<file path="src/rtl/fetch_req_ctrl.sv">
// -----------------------------------------------------------------------------
// fetch_req_ctrl
//   Instruction fetch request stage placed after the PC selection mux. It
//   issues word-aligned requests on the instruction bus (req/gnt/rvalid),
//   tracks granted-but-unanswered requests, drops responses made stale by a
//   redirect and buffers returned words with their addresses in a small
//   circular FIFO that feeds decode over a valid/ready handshake.
//
//   Optional build macro: FETCH_ERR_STOP_EN
//     defined   : after an errored entry is buffered, no further requests are
//                 issued until the next pc_set_i.
//     undefined : errors are only tagged on the entry; fetching continues.
//
// Ports
//   clk_i, rst_i         core clock, asynchronous active-high reset
//   req_i                fetch enable from the controller
//   pc_set_i             redirect strobe, loads fetch_addr_n_i (word aligned)
//   fetch_addr_n_i       next fetch address from the PC mux
//   instr_req_o          bus request
//   instr_addr_o         bus request address (word aligned)
//   instr_gnt_i          bus grant
//   instr_rvalid_i       bus response valid
//   instr_rdata_i        bus response data
//   instr_err_i          bus response error (qualified by instr_rvalid_i)
//   fetch_valid_o        FIFO head valid
//   fetch_ready_i        decode accepts the head entry
//   fetch_rdata_o        head instruction word
//   fetch_addr_o         head instruction address
//   fetch_err_o          head fetch error
//   busy_o               request pending or responses outstanding
// -----------------------------------------------------------------------------
module fetch_req_ctrl #(
   parameter int FifoDepth      = 2,
   parameter int MaxOutstanding = 2
) (
   input  logic        clk_i,
   input  logic        rst_i,
   input  logic        req_i,
   input  logic        pc_set_i,
   input  logic [31:0] fetch_addr_n_i,
   output logic        instr_req_o,
   output logic [31:0] instr_addr_o,
   input  logic        instr_gnt_i,
   input  logic        instr_rvalid_i,
   input  logic [31:0] instr_rdata_i,
   input  logic        instr_err_i,
   output logic        fetch_valid_o,
   input  logic        fetch_ready_i,
   output logic [31:0] fetch_rdata_o,
   output logic [31:0] fetch_addr_o,
   output logic        fetch_err_o,
   output logic        busy_o
);

   // Counters share one width: outstanding never exceeds FifoDepth.
   localparam int CW = $clog2(FifoDepth + 1);
   localparam int PW = (FifoDepth > 1) ? $clog2(FifoDepth) : 1;
   localparam logic [CW-1:0] MAX_OUT   = CW'(MaxOutstanding);
   localparam logic [CW:0]   DEPTH_EXT = (CW + 1)'(FifoDepth);
   localparam logic [PW-1:0] LAST_PTR  = PW'(FifoDepth - 1);
   localparam logic [CW-1:0] ONE_C     = {{(CW-1){1'b0}}, 1'b1};

   logic [31:0]   req_addr_q,  req_addr_d;
   logic [31:0]   resp_addr_q, resp_addr_d;
   logic [CW-1:0] outst_q,     outst_d;
   logic [CW-1:0] discard_q,   discard_d;
   logic [CW-1:0] cnt_q,       cnt_d;
   logic [PW-1:0] wr_ptr_q,    wr_ptr_d;
   logic [PW-1:0] rd_ptr_q,    rd_ptr_d;

   logic [31:0]   data_q [FifoDepth];
   logic [31:0]   addr_q [FifoDepth];
   logic          err_q  [FifoDepth];

   logic [31:0]   aligned_s;
   logic          req_s;
   logic          gnt_s;
   logic          push_s;
   logic          pop_s;
   logic          valid_s;
   logic          err_stop_s;
   logic [CW:0]   occupancy_s;

   assign aligned_s   = fetch_addr_n_i & 32'hFFFF_FFFC;
   assign valid_s     = (cnt_q != {CW{1'b0}});
   // Space is reserved in the FIFO for every response still in flight.
   assign occupancy_s = {1'b0, outst_q} + {1'b0, cnt_q};

   assign req_s  = ~rst_i & req_i & ~pc_set_i & ~err_stop_s &
                   (outst_q < MAX_OUT) & (occupancy_s < DEPTH_EXT);
   assign gnt_s  = req_s & instr_gnt_i;
   // A response is stale if it belongs to a pre-redirect request, or if it
   // coincides with the redirect itself.
   assign push_s = instr_rvalid_i & ~pc_set_i & (discard_q == {CW{1'b0}});
   assign pop_s  = valid_s & fetch_ready_i & ~pc_set_i;

`ifdef FETCH_ERR_STOP_EN
   logic err_stop_q, err_stop_d;

   // Error-stop flag: set when an errored entry is buffered, cleared by redirect.
   always_comb begin
      err_stop_d = err_stop_q;
      if (pc_set_i) begin
         err_stop_d = 1'b0;
      end else if (push_s && instr_err_i) begin
         err_stop_d = 1'b1;
      end else begin
         err_stop_d = err_stop_q;
      end
   end

   // Error-stop flag register.
   always_ff @(posedge clk_i or posedge rst_i) begin
      if (rst_i) begin
         err_stop_q <= 1'b0;
      end else begin
         err_stop_q <= err_stop_d;
      end
   end

   assign err_stop_s = err_stop_q;
`else
   assign err_stop_s = 1'b0;
`endif

   // Next-state logic for addresses, counters and FIFO pointers.
   always_comb begin
      req_addr_d  = req_addr_q;
      resp_addr_d = resp_addr_q;
      outst_d     = outst_q;
      discard_d   = discard_q;
      cnt_d       = cnt_q;
      wr_ptr_d    = wr_ptr_q;
      rd_ptr_d    = rd_ptr_q;

      if (pc_set_i) begin
         req_addr_d = aligned_s;
      end else if (gnt_s) begin
         req_addr_d = req_addr_q + 32'd4;
      end else begin
         req_addr_d = req_addr_q;
      end

      // No grant is possible while pc_set_i is high, so only rvalid matters.
      case ({gnt_s, instr_rvalid_i})
         2'b10:   outst_d = outst_q + ONE_C;
         2'b01:   outst_d = outst_q - ONE_C;
         default: outst_d = outst_q;
      endcase

      // Everything still in flight after a redirect cycle is stale.
      if (pc_set_i) begin
         discard_d = instr_rvalid_i ? (outst_q - ONE_C) : outst_q;
      end else if (instr_rvalid_i && (discard_q != {CW{1'b0}})) begin
         discard_d = discard_q - ONE_C;
      end else begin
         discard_d = discard_q;
      end

      if (pc_set_i) begin
         resp_addr_d = aligned_s;
      end else if (push_s) begin
         resp_addr_d = resp_addr_q + 32'd4;
      end else begin
         resp_addr_d = resp_addr_q;
      end

      if (pc_set_i) begin
         cnt_d    = {CW{1'b0}};
         wr_ptr_d = {PW{1'b0}};
         rd_ptr_d = {PW{1'b0}};
      end else begin
         case ({push_s, pop_s})
            2'b10:   cnt_d = cnt_q + ONE_C;
            2'b01:   cnt_d = cnt_q - ONE_C;
            default: cnt_d = cnt_q;
         endcase
         if (push_s) begin
            wr_ptr_d = (wr_ptr_q == LAST_PTR) ? {PW{1'b0}} : (wr_ptr_q + 1'b1);
         end else begin
            wr_ptr_d = wr_ptr_q;
         end
         if (pop_s) begin
            rd_ptr_d = (rd_ptr_q == LAST_PTR) ? {PW{1'b0}} : (rd_ptr_q + 1'b1);
         end else begin
            rd_ptr_d = rd_ptr_q;
         end
      end
   end

   // Control state registers.
   always_ff @(posedge clk_i or posedge rst_i) begin
      if (rst_i) begin
         req_addr_q  <= 32'h0000_0000;
         resp_addr_q <= 32'h0000_0000;
         outst_q     <= {CW{1'b0}};
         discard_q   <= {CW{1'b0}};
         cnt_q       <= {CW{1'b0}};
         wr_ptr_q    <= {PW{1'b0}};
         rd_ptr_q    <= {PW{1'b0}};
      end else begin
         req_addr_q  <= req_addr_d;
         resp_addr_q <= resp_addr_d;
         outst_q     <= outst_d;
         discard_q   <= discard_d;
         cnt_q       <= cnt_d;
         wr_ptr_q    <= wr_ptr_d;
         rd_ptr_q    <= rd_ptr_d;
      end
   end

   // FIFO storage, written at the tail on each accepted response.
   always_ff @(posedge clk_i or posedge rst_i) begin
      if (rst_i) begin
         for (int i = 0; i < FifoDepth; i++) begin
            data_q[i] <= 32'h0000_0000;
            addr_q[i] <= 32'h0000_0000;
            err_q[i]  <= 1'b0;
         end
      end else if (push_s) begin
         data_q[wr_ptr_q] <= instr_rdata_i;
         addr_q[wr_ptr_q] <= resp_addr_q;
         err_q[wr_ptr_q]  <= instr_err_i;
      end else begin
         data_q[wr_ptr_q] <= data_q[wr_ptr_q];
      end
   end

   assign instr_req_o   = req_s;
   assign instr_addr_o  = req_addr_q;
   assign fetch_valid_o = valid_s;
   // Head fields are masked when empty so popped entries never leak out.
   assign fetch_rdata_o = valid_s ? data_q[rd_ptr_q] : 32'h0000_0000;
   assign fetch_addr_o  = valid_s ? addr_q[rd_ptr_q] : 32'h0000_0000;
   assign fetch_err_o   = valid_s ? err_q[rd_ptr_q]  : 1'b0;
   assign busy_o        = req_s | (outst_q != {CW{1'b0}});

   fetch_req_ctrl_chk u_chk (
      .clk_i    (clk_i),
      .rst_i    (rst_i),
      .rvalid_i (instr_rvalid_i),
      .idle_i   (outst_q == {CW{1'b0}})
   );

endmodule

// -----------------------------------------------------------------------------
// fetch_req_ctrl_chk
//   Protocol checker: a bus response must never arrive while nothing is
//   outstanding.
//   clk_i, rst_i : clock and reset of the checked block
//   rvalid_i     : bus response valid
//   idle_i       : outstanding counter is zero
// -----------------------------------------------------------------------------
module fetch_req_ctrl_chk (
   input  logic clk_i,
   input  logic rst_i,
   input  logic rvalid_i,
   input  logic idle_i
);

   // Flag responses that have no matching granted request.
   always @(posedge clk_i) begin
      if (!rst_i) begin
         assert (!(rvalid_i && idle_i))
            else $error("fetch_req_ctrl: response received with no request outstanding");
      end
   end

endmodule

</file>
<file path="config.mk">
export PLATFORM = ihp-sg13g2
export DESIGN_NAME = fetch_req_ctrl
export DESIGN_NICKNAME = d
export VERILOG_FILES = /design/src/rtl/fetch_req_ctrl.sv
export SDC_FILE = /design/constraint.sdc
export NUM_CORES = 1
export LEC_CHECK = 0
export ABC_AREA = 1
export BUFFER_PORTS_ARGS = -buffer_cell sg13g2_buf_2
export CORE_ASPECT_RATIO = 1.1
export CORE_MARGIN = 35
export CORE_UTILIZATION = 40
export DETAILED_ROUTE_END_ITERATION = 8
export GPL_TIMING_DRIVEN = 0
export MAX_ROUTING_LAYER = Metal4
export PLACE_DENSITY = 0.74
export SLEW_MARGIN = 15
export SYNTH_ARGS = -nofsm -noshare
export SYNTH_HDL_FRONTEND = slang
export SYNTH_SLANG_ARGS = --single-unit
</file>
<file path="constraint.sdc">
create_clock -name clk_i -period 4.2 [get_ports clk_i]
set_clock_uncertainty 0.05 [all_clocks]
set_input_delay 0.42 -clock clk_i [delete_from_list [all_inputs] [get_ports clk_i]]
set_output_delay 0.42 -clock clk_i [all_outputs]
set_load 0.03 [all_outputs]
</file>
# Yosys cells after proc, flatten, opt, wreduce, memory -nomap -nowiden
# Index checks and enable logic that the tools add are counted.
[op_classes] reduce_logical=12 n_lt_le_gt_ge=5 multipliers=0 mux=40 shift=0 n_eq_ne=4 n_div=0 bitwise=14 n_addsub=10
[op_table] op="$mux 32" n=16
[op_table] op="$bwmux 64" n=3
[op_table] op="$add 32x3->32 const B" n=2
[op_table] op="$mux 64" n=1
[op_table] op="$demux 32 s1" n=1
[op_table] op="$reduce_bool 2->1" n=8
[op_table] op="$mux 1" n=11
[op_table] op="$and 1x1->1" n=9
[op_table] op="$mux 2" n=4
[op_table] op="$pmux 2 s2" n=2
[op_table] op="$sub 2x1->2 const B" n=3
[op_table] op="$add 2x1->2 const B" n=2
[op_table] op="$eq 2x1->1 const B" n=2
[op_table] op="$eq 2x2->1 const B" n=2
[op_table] op="$ge 2x2->1 const B" n=2
[op_table] op="$not 1->2" n=2
[op_table] op="$add 2x2->3" n=1
[op_table] op="$lt 3x2->1 const B" n=1
[op_table] op="$reduce_bool 3->1" n=1
[op_table] op="$add 1x1->1 const B" n=2
[op_table] op="$bwmux 2" n=1
[op_table] op="$logic_and 1x1->1" n=2
[op_table] op="$logic_not 2->1" n=1
[op_table] op="$lt 2x1->1 const B" n=1
[op_table] op="other kinds (4)" n=5
[word_totals] latch_bits=0 ramBits=0 rom_bits=0 output_inout_bits=100 register_bits=202 inputBits=72 memories=0 wordCells=98

# Longest topological paths before layout
# Gate-level depths: netlist of the first run.
[depth] depth_word=8 mapped_depth=16 ltp_nobuf=16

# Worst setup path before layout of the first run
# OpenSTA, ideal clock, no wires.
[synth_timing] path_kind="input port to flip-flop" from="in rst_i" to="reg req_addr_q[11], in the netlist instr_addr_o[11]" setup_slack_ps=-735 setup_time_ps=118 path_buffers=1 cell_stages=10 t_arrival_ps=4766 required_ps=4032 path_cell_list="inv_1 nand4_1 nor2b_1 nand2_1 buf_1 nor2_1 nand2_1 o21ai_1 nand3_1 nand2_1"
[synth_via] elab_chain_cells=7
[synth_rtl] element="from (decl)" line_no="37" source="input logic rst_i,"
[synth_rtl] element="$not 1->1" line_no="89" source="assign req_s = ~rst_i & req_i & ~pc_set_i & ~err_stop_s &"
[synth_rtl] element="$and 1x1->1 (3 in a row)" line_no="89"
[synth_rtl] element="$and 1x1->1" line_no="90" source="(outst_q < MAX_OUT) & (occupancy_s < DEPTH_EXT);"
[synth_rtl] element="via instr_req_o" line_no="41" source="output logic instr_req_o,"
[synth_rtl] element="$and 1x1->1" line_no="91" source="assign gnt_s = req_s & instr_gnt_i;"
[synth_rtl] element="$reduce_bool 2->1 (no line)"
[synth_rtl] element="to (signal assigned)" line_no="202" source="req_addr_q <= req_addr_d;"
[synth_rtl] element="to (decl)" line_no="63" source="logic [31:0] req_addr_q, req_addr_d;"
# The timed path passes the listed nets, and every way through them passes these cells.
# A chain may end at the register's enable or synchronous reset.

# Final worst setup path of the first run
[layout_timing] from="reg req_addr_q[2], in the netlist instr_addr_o[2]" to="reg req_addr_q[29], in the netlist instr_addr_o[29]"
[layout_via] elab_chain_cells=3
[layout_rtl] element="$add 32x3->32" line_no="139" source="req_addr_d = req_addr_q + 32'd4;"
[layout_rtl] element="$mux 32" line_no="138" source="end else if (gnt_s) begin"
[layout_rtl] element="$mux 32" line_no="136" source="if (pc_set_i) begin"
# No other way between the ends. The select of a mux whose other input is x is not followed.

==> results of run 1 <==
[tightest hold or removal path: stages]
cell,delay (ns)
buf_2,0.06
inv_1,0.04
o21ai_1,0.06
[cell families after synthesis]
kind of cell           count (synthesis)  synth area share
AO/OA/AOI/OAI                        372             0.201
AND/OR/NAND/NOR                      307             0.146
buffers and inverters                235            0.0831
flip-flops                           194             0.554
XOR/XNOR                              19            0.0161
other                                  1          0.000423
[sequential cells by signal, indices dropped and copies added (netlist names)]
name / flops
addr_q: 60
cnt_q: 2
data_q: 64
discard_q: 2
err_q: 2
instr_addr_o: 30
outst_q: 2
rd_ptr_q: 1
resp_addr_q: 30
wr_ptr_q: 1
[routing by layer]
metal | GRT usage | vias to the layer above
Metal1 | - | 4519
Metal2 | 0.197 | 4408
Metal3 | 0.123 | 269
Metal4 | 0.00346 | 0
Metal5 | - | -
[through the flow]
step                      cells  setup slack [ns]  cell area (µm²)   util
final                      1444              1.12            20900  0.501
after global routing       1444             0.842            20900  0.501
after CTS                  1444              1.19            20900  0.501
after detailed placement   1393              1.23            19400  0.464
after global placement     1295           -0.0887            18700  0.447
after floorplan            1131             0.860            17200      -
[synthesized netlist by cell type, drive strengths merged]
master | count | area [µm²]
buf | 71 | 532
inv | 164 | 894
nor2b | 2 | 18.1
nand2b | 8 | 83.5
nand3b | 4 | 50.8
nor2 | 20 | 145
or2 | 1 | 10.9
a22oi | 42 | 456
xor2 | 3 | 43.5
xnor2 | 16 | 232
a21oi | 86 | 780
nor3 | 19 | 230
nand4 | 13 | 142
tielo | 1 | 7.26
dfrbpq | 194 | 9500
and3 | 1 | 12.7
nand2 | 205 | 1500
nand3 | 34 | 308
o21ai | 244 | 2210
[power breakdown]
group / total [mW] / internal [mW] / switching (mW)
logic: 1.83 / 0.573 / 1.25
clock network: 1.71 / 1.13 / 0.578
registers: 3.55 / 3.33 / 0.221
[area by class of cell]
class | instances | area [µm²] | area share
tie | 4 | 29.0 | 0.00139
clock inverter | 2 | 10.9 | 0.000521
timing repair buffer | 262 | 2200 | 0.105
buffer | 71 | 532 | 0.0254
sequential | 194 | 9500 | 0.455
multi-input combinational | 698 | 6230 | 0.298
clock buffer | 49 | 1500 | 0.0720
inverter | 164 | 896 | 0.0429
[worst max path at each step]
stage | from | endpoint | slack (ns) | depth (start not counted)
final | instr_addr_o[2] | instr_addr_o[29] | 1.12 | 16
after global routing | instr_addr_o[2] | instr_addr_o[29] | 0.84 | 16
after CTS | instr_addr_o[2] | instr_addr_o[29] | 1.19 | 16
after detailed placement | instr_addr_o[2] | instr_addr_o[29] | 1.23 | 16
after global placement | rst_i | instr_addr_o[16] | -0.09 | 10
after floorplan | rst_i | instr_addr_o[11] | 0.86 | 10
==> flow_summary_export.csv, run 1 <==
group,metric,value,unit
placed_design,io_buffers,164,
synthesis,ys_seq_area_frac,0.554,
cts,clockBufferDepth,3,
cells_and_area,final_nets,1516,
synthesis,synth_cell_types,24,
synthesis,yosysWarnings,1,
synthesis,syn_avg_cell_area,15.2,µm²
die,ioPinCount,172,
drt,route.metal3.wl,20600,µm
sta,fmax,324,MHz
drt,vias,9196,
sta,holdWs,0.187,ns
global_routing,grt_pass1_vias,9269,
global_routing,grt_max_degree,17,
worst_hold_path,hold-path-endpoint,"data_q[40]",
worst_hold_path,min_from,"instr_rdata_i[8]",
setup_path,worst_path_max_delay_cell,"nand4_1",
cts,ctsResizeCount,0,
cells_and_area,nFillCells,2421,
sta,finalHoldViolCount,0,
cells_and_area,syn_to_final_growth,21.8,%
cts,clkSlewWorstSetupHoldPaths,0.03,ns
cells_and_area,final_common_cell,"o21ai_1",
sta,setup_tns,0,ns
worst_hold_path,worstHoldPathCells,3,
cts,cts-buffers-inserted,49,
sta,min_period_over_period,0.734,
sta,finalMaxSlewViolations,0,
die,die_y,287,µm
drt,antenna_left,0,
cells_and_area,drive_gt1_frac,0.159,
drt,drt_iter0_markers,691,
setup_path,r2r_slack,1.12,ns
sta,fin_crit,3.08,ns
placed_design,routabilityCongestion,0.674,
global_routing,grt-ovfl-total,0,
cts,worstSkewPairLatency,0.38,ns
setup_path,path_buf_inv,0,
setup_path,rr_worst_depth,16,
power_and_ir_drop,power_density,339,nW/µm²
cells_and_area,layout_common_cells,"o21ai_1 (244), nand2_1 (202), dfrbpq_1 (194)",
cts,cts.htree.levels,5,
sta,rsz0062_at_grt,"no",
setup_path,crit_path_start_kind,"register",
synthesis,synth-seq-cells,194,
cells_and_area,antenna_cells,0,
sta,finalSetupViolCount,0,
setup_path,critPathCaptureType,"register",
drt,routed.top_layer,"Metal4",
power_and_ir_drop,fin_total_pwr,7.09,mW
setup_path,cp.arrival,3.26,ns
placed_design,dp_hpwl,37600,µm
synthesis,netlist_area,17200,µm²
worst_hold_path,hold_class,"input port to register",
global_routing,grt_antenna_before_repair,0,
die,tap_cells,0,
die,core-area,41800,µm²
setup_path,r2r_end,"instr_addr_o[29]",
setup_path,worstSetupPathType,"register to register",
synthesis,syn_inst,1128,
setup_path,path_delay_family,"simple AND/OR/NAND/NOR gates",
global_routing,grtUsageTotal,0.109,
setup_path,worstPathCellList,"nand2_2 > nor3_2 > nand4_1 > nor3_2 > nand4_1 > nor3_2 > nand4_1 > nor3_2 > nand3_1 > nor3_2 > nand3_1 > nor2_1 > nand2_2 > nand2b_2 > nand2_1 > o21ai_1",
drt,drt-metal2-wl,24300,µm
drt,wl,46800,µm
drt,drc,0,
setup_path,cpPeakStageDelay,0.31,ns
job,maxCapViolCount,0,
die,die_w,268,µm
die,start_util,0.411,
setup_path,crit_top_cell,"nor3_2",
drt,wl_per_cell,32.4,µm
setup_path,reg2reg_from,"instr_addr_o[2]",
outcome,violations,"max-fanout violations",
global_routing,grt_pass1_wl,69000,µm
drt,viasPerCell,6.37,
setup_path,worstPathRequired,4.38,ns
die,dieArea,76800,µm²
cts,ctsHoldBuffers,0,
cts,cts_setup_buffers,0,
die,row_count,56,
sta,slew_headroom,0.858,
drt,dr.pass1.iters,5,
cts,cts_tree,"done",
power_and_ir_drop,ir_worst_vdd,8.08,mV
setup_path,cp_max_fo,5,
drt,metal4_length,1950,µm
sta,tightest_slew,0.357,ns
cts,cts.sinks,194,
outcome,status,"finished with violations",
cts,root_buffer,"buf_8",
sta,drv_fanout,1,
power_and_ir_drop,leakagePower,1430,nW
(Power assumes the default switching activity.)
==> run 2: changes to the inputs <==
==> constraint.sdc (replaced) <==
create_clock -name clk_i -period 2.55 [get_ports clk_i]
set_clock_uncertainty 0.05 [all_clocks]
set_input_delay 0.255 -clock clk_i [delete_from_list [all_inputs] [get_ports clk_i]]
set_output_delay 0.255 -clock clk_i [all_outputs]
set_load 0.03 [all_outputs]
==> run 2 against run 1 <==
  * The run still ends with max-fanout violations unresolved
  * Core utilization increased by 1.9 points
  * Sequential power increased by 65%
  * Worst setup slack got worse by 1.1 ns
  * Largest cell class unchanged
  * Largest power group unchanged
==> flow_summary_export.csv, run 2 (synthesis gave the netlist of run 1 again) <==
group,metric,value,unit
outcome,status,"finished with violations",
outcome,violations,"max-fanout violations",
cts,cts.sinks,194,
worst_hold_path,hold_class,"input port to register",
cells_and_area,antenna_cells,0,
setup_path,critPathCaptureType,"output pin",
sta,fin_ws,0.0256,ns
drt,vias,9398,
power_and_ir_drop,power_density,541,nW/µm²
cells_and_area,drive_gt1_frac,0.165,
sta,rsz0062_at_grt,"yes",
die,row_count,56,
die,dieArea,76800,µm²
cells_and_area,syn_to_final_growth,26.3,%
drt,dr.pass1.iters,5,
global_routing,grt-ovfl-total,0,
drt,wl_per_cell,31.4,µm
cells_and_area,layout_common_cells,"o21ai_1 (244), buf_1 (220), nand2_1 (200)",
placed_design,io_buffers,164,
die,core-area,41800,µm²
job,maxCapViolCount,0,
sta,tightest_slew,0.377,ns
sta,finalSetupViolCount,0,
die,ioPinCount,172,
cts,cts.htree.levels,5,
die,tap_cells,0,
cts,cts-buffers-inserted,49,
sta,slew_headroom,0.850,
die,start_util,0.411,
sta,holdWs,0.0257,ns
cts,cts_tree,"done",
power_and_ir_drop,ir_worst_vdd,9.24,mV
global_routing,grt_max_degree,17,
cells_and_area,largest_register_ff_count,64,
drt,wl,47600,µm
cells_and_area,nFillCells,2377,
sta,drv_fanout,1,
drt,antenna_left,0,
power_and_ir_drop,fin_total_pwr,11.7,mW
cells_and_area,biggestRegsByFlops,"data_q x64, addr_q x60",
sta,min_period_over_period,0.990,
placed_design,dp_hpwl,37200,µm
global_routing,grt_antenna_before_repair,0,
placed_design,detailedPlace.worstSlack,-0.384,ns
placed_design,routabilityCongestion,0.679,
drt,viasPerCell,6.20,
sta,fmax,396,MHz
power_and_ir_drop,leakagePower,1390,nW
sta,fin_crit,2.52,ns
sta,finalHoldViolCount,0,
sta,setup_tns,0,ns
cells_and_area,fin_area,21700,µm²
setup_path,cp.arrival,2.22,ns
cells_and_area,final_nets,1588,
cts,clkSlewWorstSetupHoldPaths,0.03,ns
global_routing,grt_pass1_wl,68500,µm
setup_path,worstSetupPathType,"register to output pin",
cells_and_area,top_register,"data_q",
cts,clockBufferDepth,3,
setup_path,cp_max_fo,4,
global_routing,grt_pass1_vias,9193,
cts,root_buffer,"buf_8",
die,die_w,268,µm
setup_path,crit_path_start_kind,"register",
die,die_y,287,µm
drt,drt_iter0_markers,651,
global_routing,grtUsageTotal,0.108,
placed_design,place_area,19400,µm²
cells_and_area,final_common_cell,"o21ai_1",
sta,finalMaxSlewViolations,0,
cts,worstSkewPairLatency,0.38,ns
drt,drc,0,
setup_path,worstPathRequired,2.25,ns
## run 2: worst paths after layout
| kind | from | end | slack, ns | depth (start not counted) |
|---|---|---|---|---|
| setup / recovery | instr_addr_o[2] | instr_addr_o[2] | 0.03 | 23 |
| hold / removal | instr_rdata_i[27] | data_q[27] | 0.03 | 3 |
| min in group asynchronous | rst_i | resp_addr_q[6] | 0.39 | 4 |
| setup reg to reg | instr_addr_o[2] | instr_addr_o[29] | 0.07 | 19 |
| hold reg to reg | addr_q[13] | addr_q[13] | 0.24 | 2 |
| max in group asynchronous | rst_i | data_q[16] | 1.26 | 7 |
## run 2: critical path, cell delays in order, from the launching register on
cell,delay (ns)
dfrbpq_2,0.19
buf_1,0.07
buf_1,0.07
buf_1,0.07
buf_1,0.08
buf_1,0.08
buf_1,0.08
buf_1,0.07
buf_1,0.06
buf_1,0.07
buf_1,0.06
buf_1,0.07
buf_1,0.07
buf_1,0.06
buf_1,0.07
buf_1,0.07
buf_1,0.07
buf_1,0.06
buf_1,0.06
buf_1,0.07
buf_1,0.06
buf_1,0.07
buf_2,0.10
buf_8,0.09
## run 2: layout make-up
class | instances | area (µm²) | area share
Sequential cell | 194 | 9510 | 0.439
Multi-Input combinational cell | 698 | 6300 | 0.291
Timing Repair Buffer | 334 | 2890 | 0.133
Clock buffer | 49 | 1500 | 0.0694
Inverter | 164 | 904 | 0.0417
Buffer | 71 | 532 | 0.0245
Tie cell | 4 | 29.0 | 0.00134
Clock inverter | 2 | 10.9 | 0.000502
## run 2: timing repair
item	in CTS	in global routing
hold buffers	7	9
pin swaps	9	25
resized for setup	3	16
endpoints found under the hold margin	7	10
setup buffers	10	47
endpoints found under the setup margin	11	44
gates cloned	0	0
## run 2: stage by stage
| stage | instances | util |
|---|---|---|
| CTS | 1461 | 0.506 |
| finish | 1516 | 0.519 |
| global route | 1516 | 0.519 |
| global placement | 1295 | 0.447 |
| detailed placement | 1393 | 0.464 |
| floorplan | 1131 | - |
## run 2: power breakdown
group | total, mW | switching (mW) | internal, mW
Sequential | 5.86 | 0.366 | 5.49
Combinational | 3.07 | 2.09 | 0.974
Clock | 2.81 | 0.943 | 1.87
Total | 11.7 | 3.40 | 8.33
## run 2: metal layers
layer	wire, µm	track usage
Metal2	24600	0.198
Metal3	21000	0.122
Metal4	2120	0.00184
Metal5	0	-
==> run 3: changes to the inputs <==
--- a/config.mk
+++ b/config.mk
@@ -5,15 +5,14 @@
 export SDC_FILE = /design/constraint.sdc
 export NUM_CORES = 1
 export LEC_CHECK = 0
-export ABC_AREA = 1
 export BUFFER_PORTS_ARGS = -buffer_cell sg13g2_buf_2
 export CORE_ASPECT_RATIO = 1.1
 export CORE_MARGIN = 35
-export CORE_UTILIZATION = 40
+export CORE_UTILIZATION = 30
 export DETAILED_ROUTE_END_ITERATION = 8
 export GPL_TIMING_DRIVEN = 0
 export MAX_ROUTING_LAYER = Metal4
-export PLACE_DENSITY = 0.74
+export PLACE_DENSITY = 0.61
 export SLEW_MARGIN = 15
 export SYNTH_ARGS = -nofsm -noshare
 export SYNTH_HDL_FRONTEND = slang
==> run 3 against run 2 <==
  * The flow still finishes with violations (max-fanout violations)
  * Final cell count decreased by 16%
  * Hold slack worse by 0.012 ns
  * First-iteration DRC count shrank 38%
  * Non-clock buffer count shrank 44
  * Register-to-register slack better by 0.52 ns
  * Worst setup slack better by 0.23 ns
  * Clock-buffer cell count unchanged
  * Maximum frequency increased by 10%
  * Synthesized area is 2.8% higher
  * Combinational power shrank 47%
  * Critical endpoint is now fetch_addr_o[21]
  * Highest routed layer unchanged
==> flow_summary_export.csv, run 3 <==
group,metric,value,unit
setup_path,crit_path_start_kind,"register",
die,ioPinCount,172,
die,row_count,66,
setup_path,worstSetupPathType,"register to output pin",
synthesis,synth_cell_types,31,
synthesis,synth_top_cell_area_share,0.539,
drt,metal4_length,926,µm
sta,finalSetupViolCount,0,
cts,clockBufferDepth,3,
job,maxCapViolCount,0,
die,core-area,57600,µm²
global_routing,grt-ovfl-total,0,
drt,drc,0,
drt,dr.pass1.iters,5,
placed_design,routabilityCongestion,0.652,
sta,slew_headroom,0.859,
sta,fmax,436,MHz
power_and_ir_drop,p_comb_frac,0.160,
setup_path,rr_worst_depth,10,
placed_design,io_buffers,164,
global_routing,grt_pass1_vias,8539,
power_and_ir_drop,clkPwrFrac,0.280,
setup_path,critPathCaptureType,"output pin",
cts,worstSkewPairLatency,0.38,ns
global_routing,grt_pass1_wl,68200,µm
power_and_ir_drop,fin_total_pwr,10.1,mW
synthesis,synth.most_common_cell,"dfrbpq_1",
synthesis,yosys-top-cells-area,"dfrbpq_1 (54%), mux2_1 (15%), nand2_1 (4.4%)",
die,tap_cells,0,
setup_path,cp_max_fo,8,
cts,cts-buffers-inserted,49,
sta,finalMaxSlewViolations,0,
worst_hold_path,hold_class,"input port to register",
synthesis,syn_avg_cell_area,18.9,µm²
die,die_w,301,µm
drt,drt-metal2-wl,25200,µm
drt,viasPerCell,6.21,
sta,min_period_over_period,0.900,
worst_hold_path,min_from,"fetch_addr_n_i[17]",
synthesis,synth_common_cells,"dfrbpq_1 (194), mux2_1 (143), nand2_1 (107)",
synthesis,ys_seq_area_frac,0.539,
outcome,status,"finished with violations",
cts,cts_tree,"done",
setup_path,r2r_slack,0.59,ns
global_routing,grt_max_degree,17,
cells_and_area,nFillCells,3627,
power_and_ir_drop,swShare,0.206,
cells_and_area,antenna_cells,0,
setup_path,r2r_end,"data_q[29]",
sta,drv_fanout,1,
cts,clkSlewWorstSetupHoldPaths,0.03,ns
setup_path,reg2reg_from,"discard_q[0]",
worst_hold_path,worstHoldPathCells,3,
cts,cts.sinks,194,
cells_and_area,largest_register_ff_count,64,
power_and_ir_drop,p_sw,2.08,mW
setup_path,cp.arrival,1.99,ns
power_and_ir_drop,power_density,465,nW/µm²
cells_and_area,top_register,"data_q",
global_routing,grt_antenna_before_repair,0,
drt,antenna_left,0,
power_and_ir_drop,pwr-share-seq,0.560,
synthesis,ys.flop_type,"dfrbpq_1",
drt,wl,47600,µm
cells_and_area,final_common_cell,"buf_2",
synthesis,netlist_area,17600,µm²
sta,rsz0062_at_grt,"no",
power_and_ir_drop,leakagePower,2370,nW
drt,route.metal3.wl,21500,µm
cts,cts.htree.levels,5,
cells_and_area,drive_gt1_frac,0.203,
placed_design,placed_cells,1189,
synthesis,synth-seq-cells,194,
cells_and_area,syn_to_final_growth,23.2,%
drt,vias,7864,
die,dieArea,97700,µm²
cells_and_area,layout_common_cells,"buf_2 (197), dfrbpq_1 (194), mux2_1 (143)",
cells_and_area,final_nets,1338,
sta,fin_crit,2.30,ns
sta,tightest_slew,0.354,ns
die,die_y,324,µm
global_routing,grtUsageTotal,0.0861,
synthesis,yosysWarnings,1,
drt,wl_per_cell,37.6,µm
placed_design,dp_hpwl,38400,µm
cells_and_area,stdcell_count,1266,
power_and_ir_drop,ir_worst_vdd,32.0,mV
synthesis,yosysTopAreaCell,"dfrbpq_1",
cts,root_buffer,"buf_8",
die,start_util,0.306,
setup_path,worstPathRequired,2.25,ns
sta,finalHoldViolCount,0,
synthesis,syn_inst,935,
worst_hold_path,hold-path-endpoint,"resp_addr_q[17]",
cells_and_area,biggestRegsByFlops,"data_q x64, addr_q x60",
drt,drt_iter0_markers,405,
outcome,violations,"max-fanout violations",
power_and_ir_drop,p_int,8.02,mW
run 3: how the worst max path moves through the flow:
stage	startpoint	to	slack [ns]	depth (start not counted)
2_1_floorplan	rst_i	addr_q[10]	0.37	1
3_3_place_gp	rst_i	data_q[38]	-0.48	2
3_5_place_dp	instr_rvalid_i	data_q[0]	0.36	11
4_1_cts	rd_ptr_q	fetch_addr_o[30]	0.03	9
5_1_grt	rd_ptr_q	fetch_addr_o[17]	0.03	9
6_report	rd_ptr_q	fetch_addr_o[21]	0.25	9
run 3: critical path, stage by stage (launching register included):
cell	delay, ns
dfrbpq_1	0.17
buf_1	0.13
buf_1	0.20
buf_1	0.18
buf_2	0.18
buf_1	0.13
buf_1	0.19
nand2_1	0.08
a21oi_1	0.18
buf_2	0.18
run 3: repair_timing:
item	CTS	global route
endpoints found under the setup margin	0	13
setup buffers	0	0
hold buffers	24	2
gates resized for setup	0	2
hold endpoints to repair	43	2
run 3: cell families (layout without fill, tap and decap cells):
group / after synthesis / in the layout / share of synthesized area
AO/OA/AOI/OAI: 128 / 128 / 0.0677
XOR/XNOR: 39 / 39 / 0.0321
buffers and inverters: 101 / 429 / 0.0460
flip-flops: 194 / 194 / 0.539
multiplexers: 143 / 143 / 0.147
other: 1 / 4 / 0.000411
AND/OR/NAND/NOR: 329 / 329 / 0.168
run 3: per-layer routing:
layer | share of wire | GRT usage | vias up
Metal1 | - | - | 4035
Metal2 | 0.53 | 0.151 | 3711
Metal3 | 0.45 | 0.103 | 118
Metal4 | 0.019 | 0.000810 | 0
Metal5 | 0 | - | -
run 3: power groups by stage:
| stage | logic [mW] | clock network [mW] | registers, mW |
|---|---|---|---|
| 2_1_floorplan | 1.09 | 0 | 5.65 |
| 3_3_place_gp | 1.51 | 0 | 5.70 |
| 3_5_place_dp | 1.60 | 0 | 5.70 |
| 4_1_cts | 1.64 | 2.86 | 5.66 |
| 5_1_grt | 1.78 | 2.98 | 5.73 |
| 6_report | 1.62 | 2.83 | 5.66 |
run 3: final cells by class:
| cell class | count | area (µm²) | area share |
|---|---|---|---|
| Clock buffer | 49 | 1500 | 0.0692 |
| Multi-Input combinational cell | 639 | 7320 | 0.337 |
| Tie cell | 4 | 29.0 | 0.00134 |
| Sequential cell | 194 | 9500 | 0.437 |
| Buffer | 84 | 719 | 0.0331 |
| Inverter | 17 | 94.3 | 0.00434 |
| Clock inverter | 2 | 10.9 | 0.000501 |
| Timing Repair Buffer | 277 | 2550 | 0.117 |
run 3: metrics by stage:
step	setup TNS (ns)	setup slack (ns)	cell area [µm²]	hold slack, ns	util
4_1_cts	0	0.0328	21700	0.00114	0.377
2_1_floorplan	0	0.366	17700	0.213	-
3_5_place_dp	0	0.361	19800	0.235	0.343
6_report	0	0.254	21700	0.0140	0.377
5_1_grt	0	0.0273	21700	0.00472	0.377
3_3_place_gp	-77.87	-0.477	19200	0.225	0.332
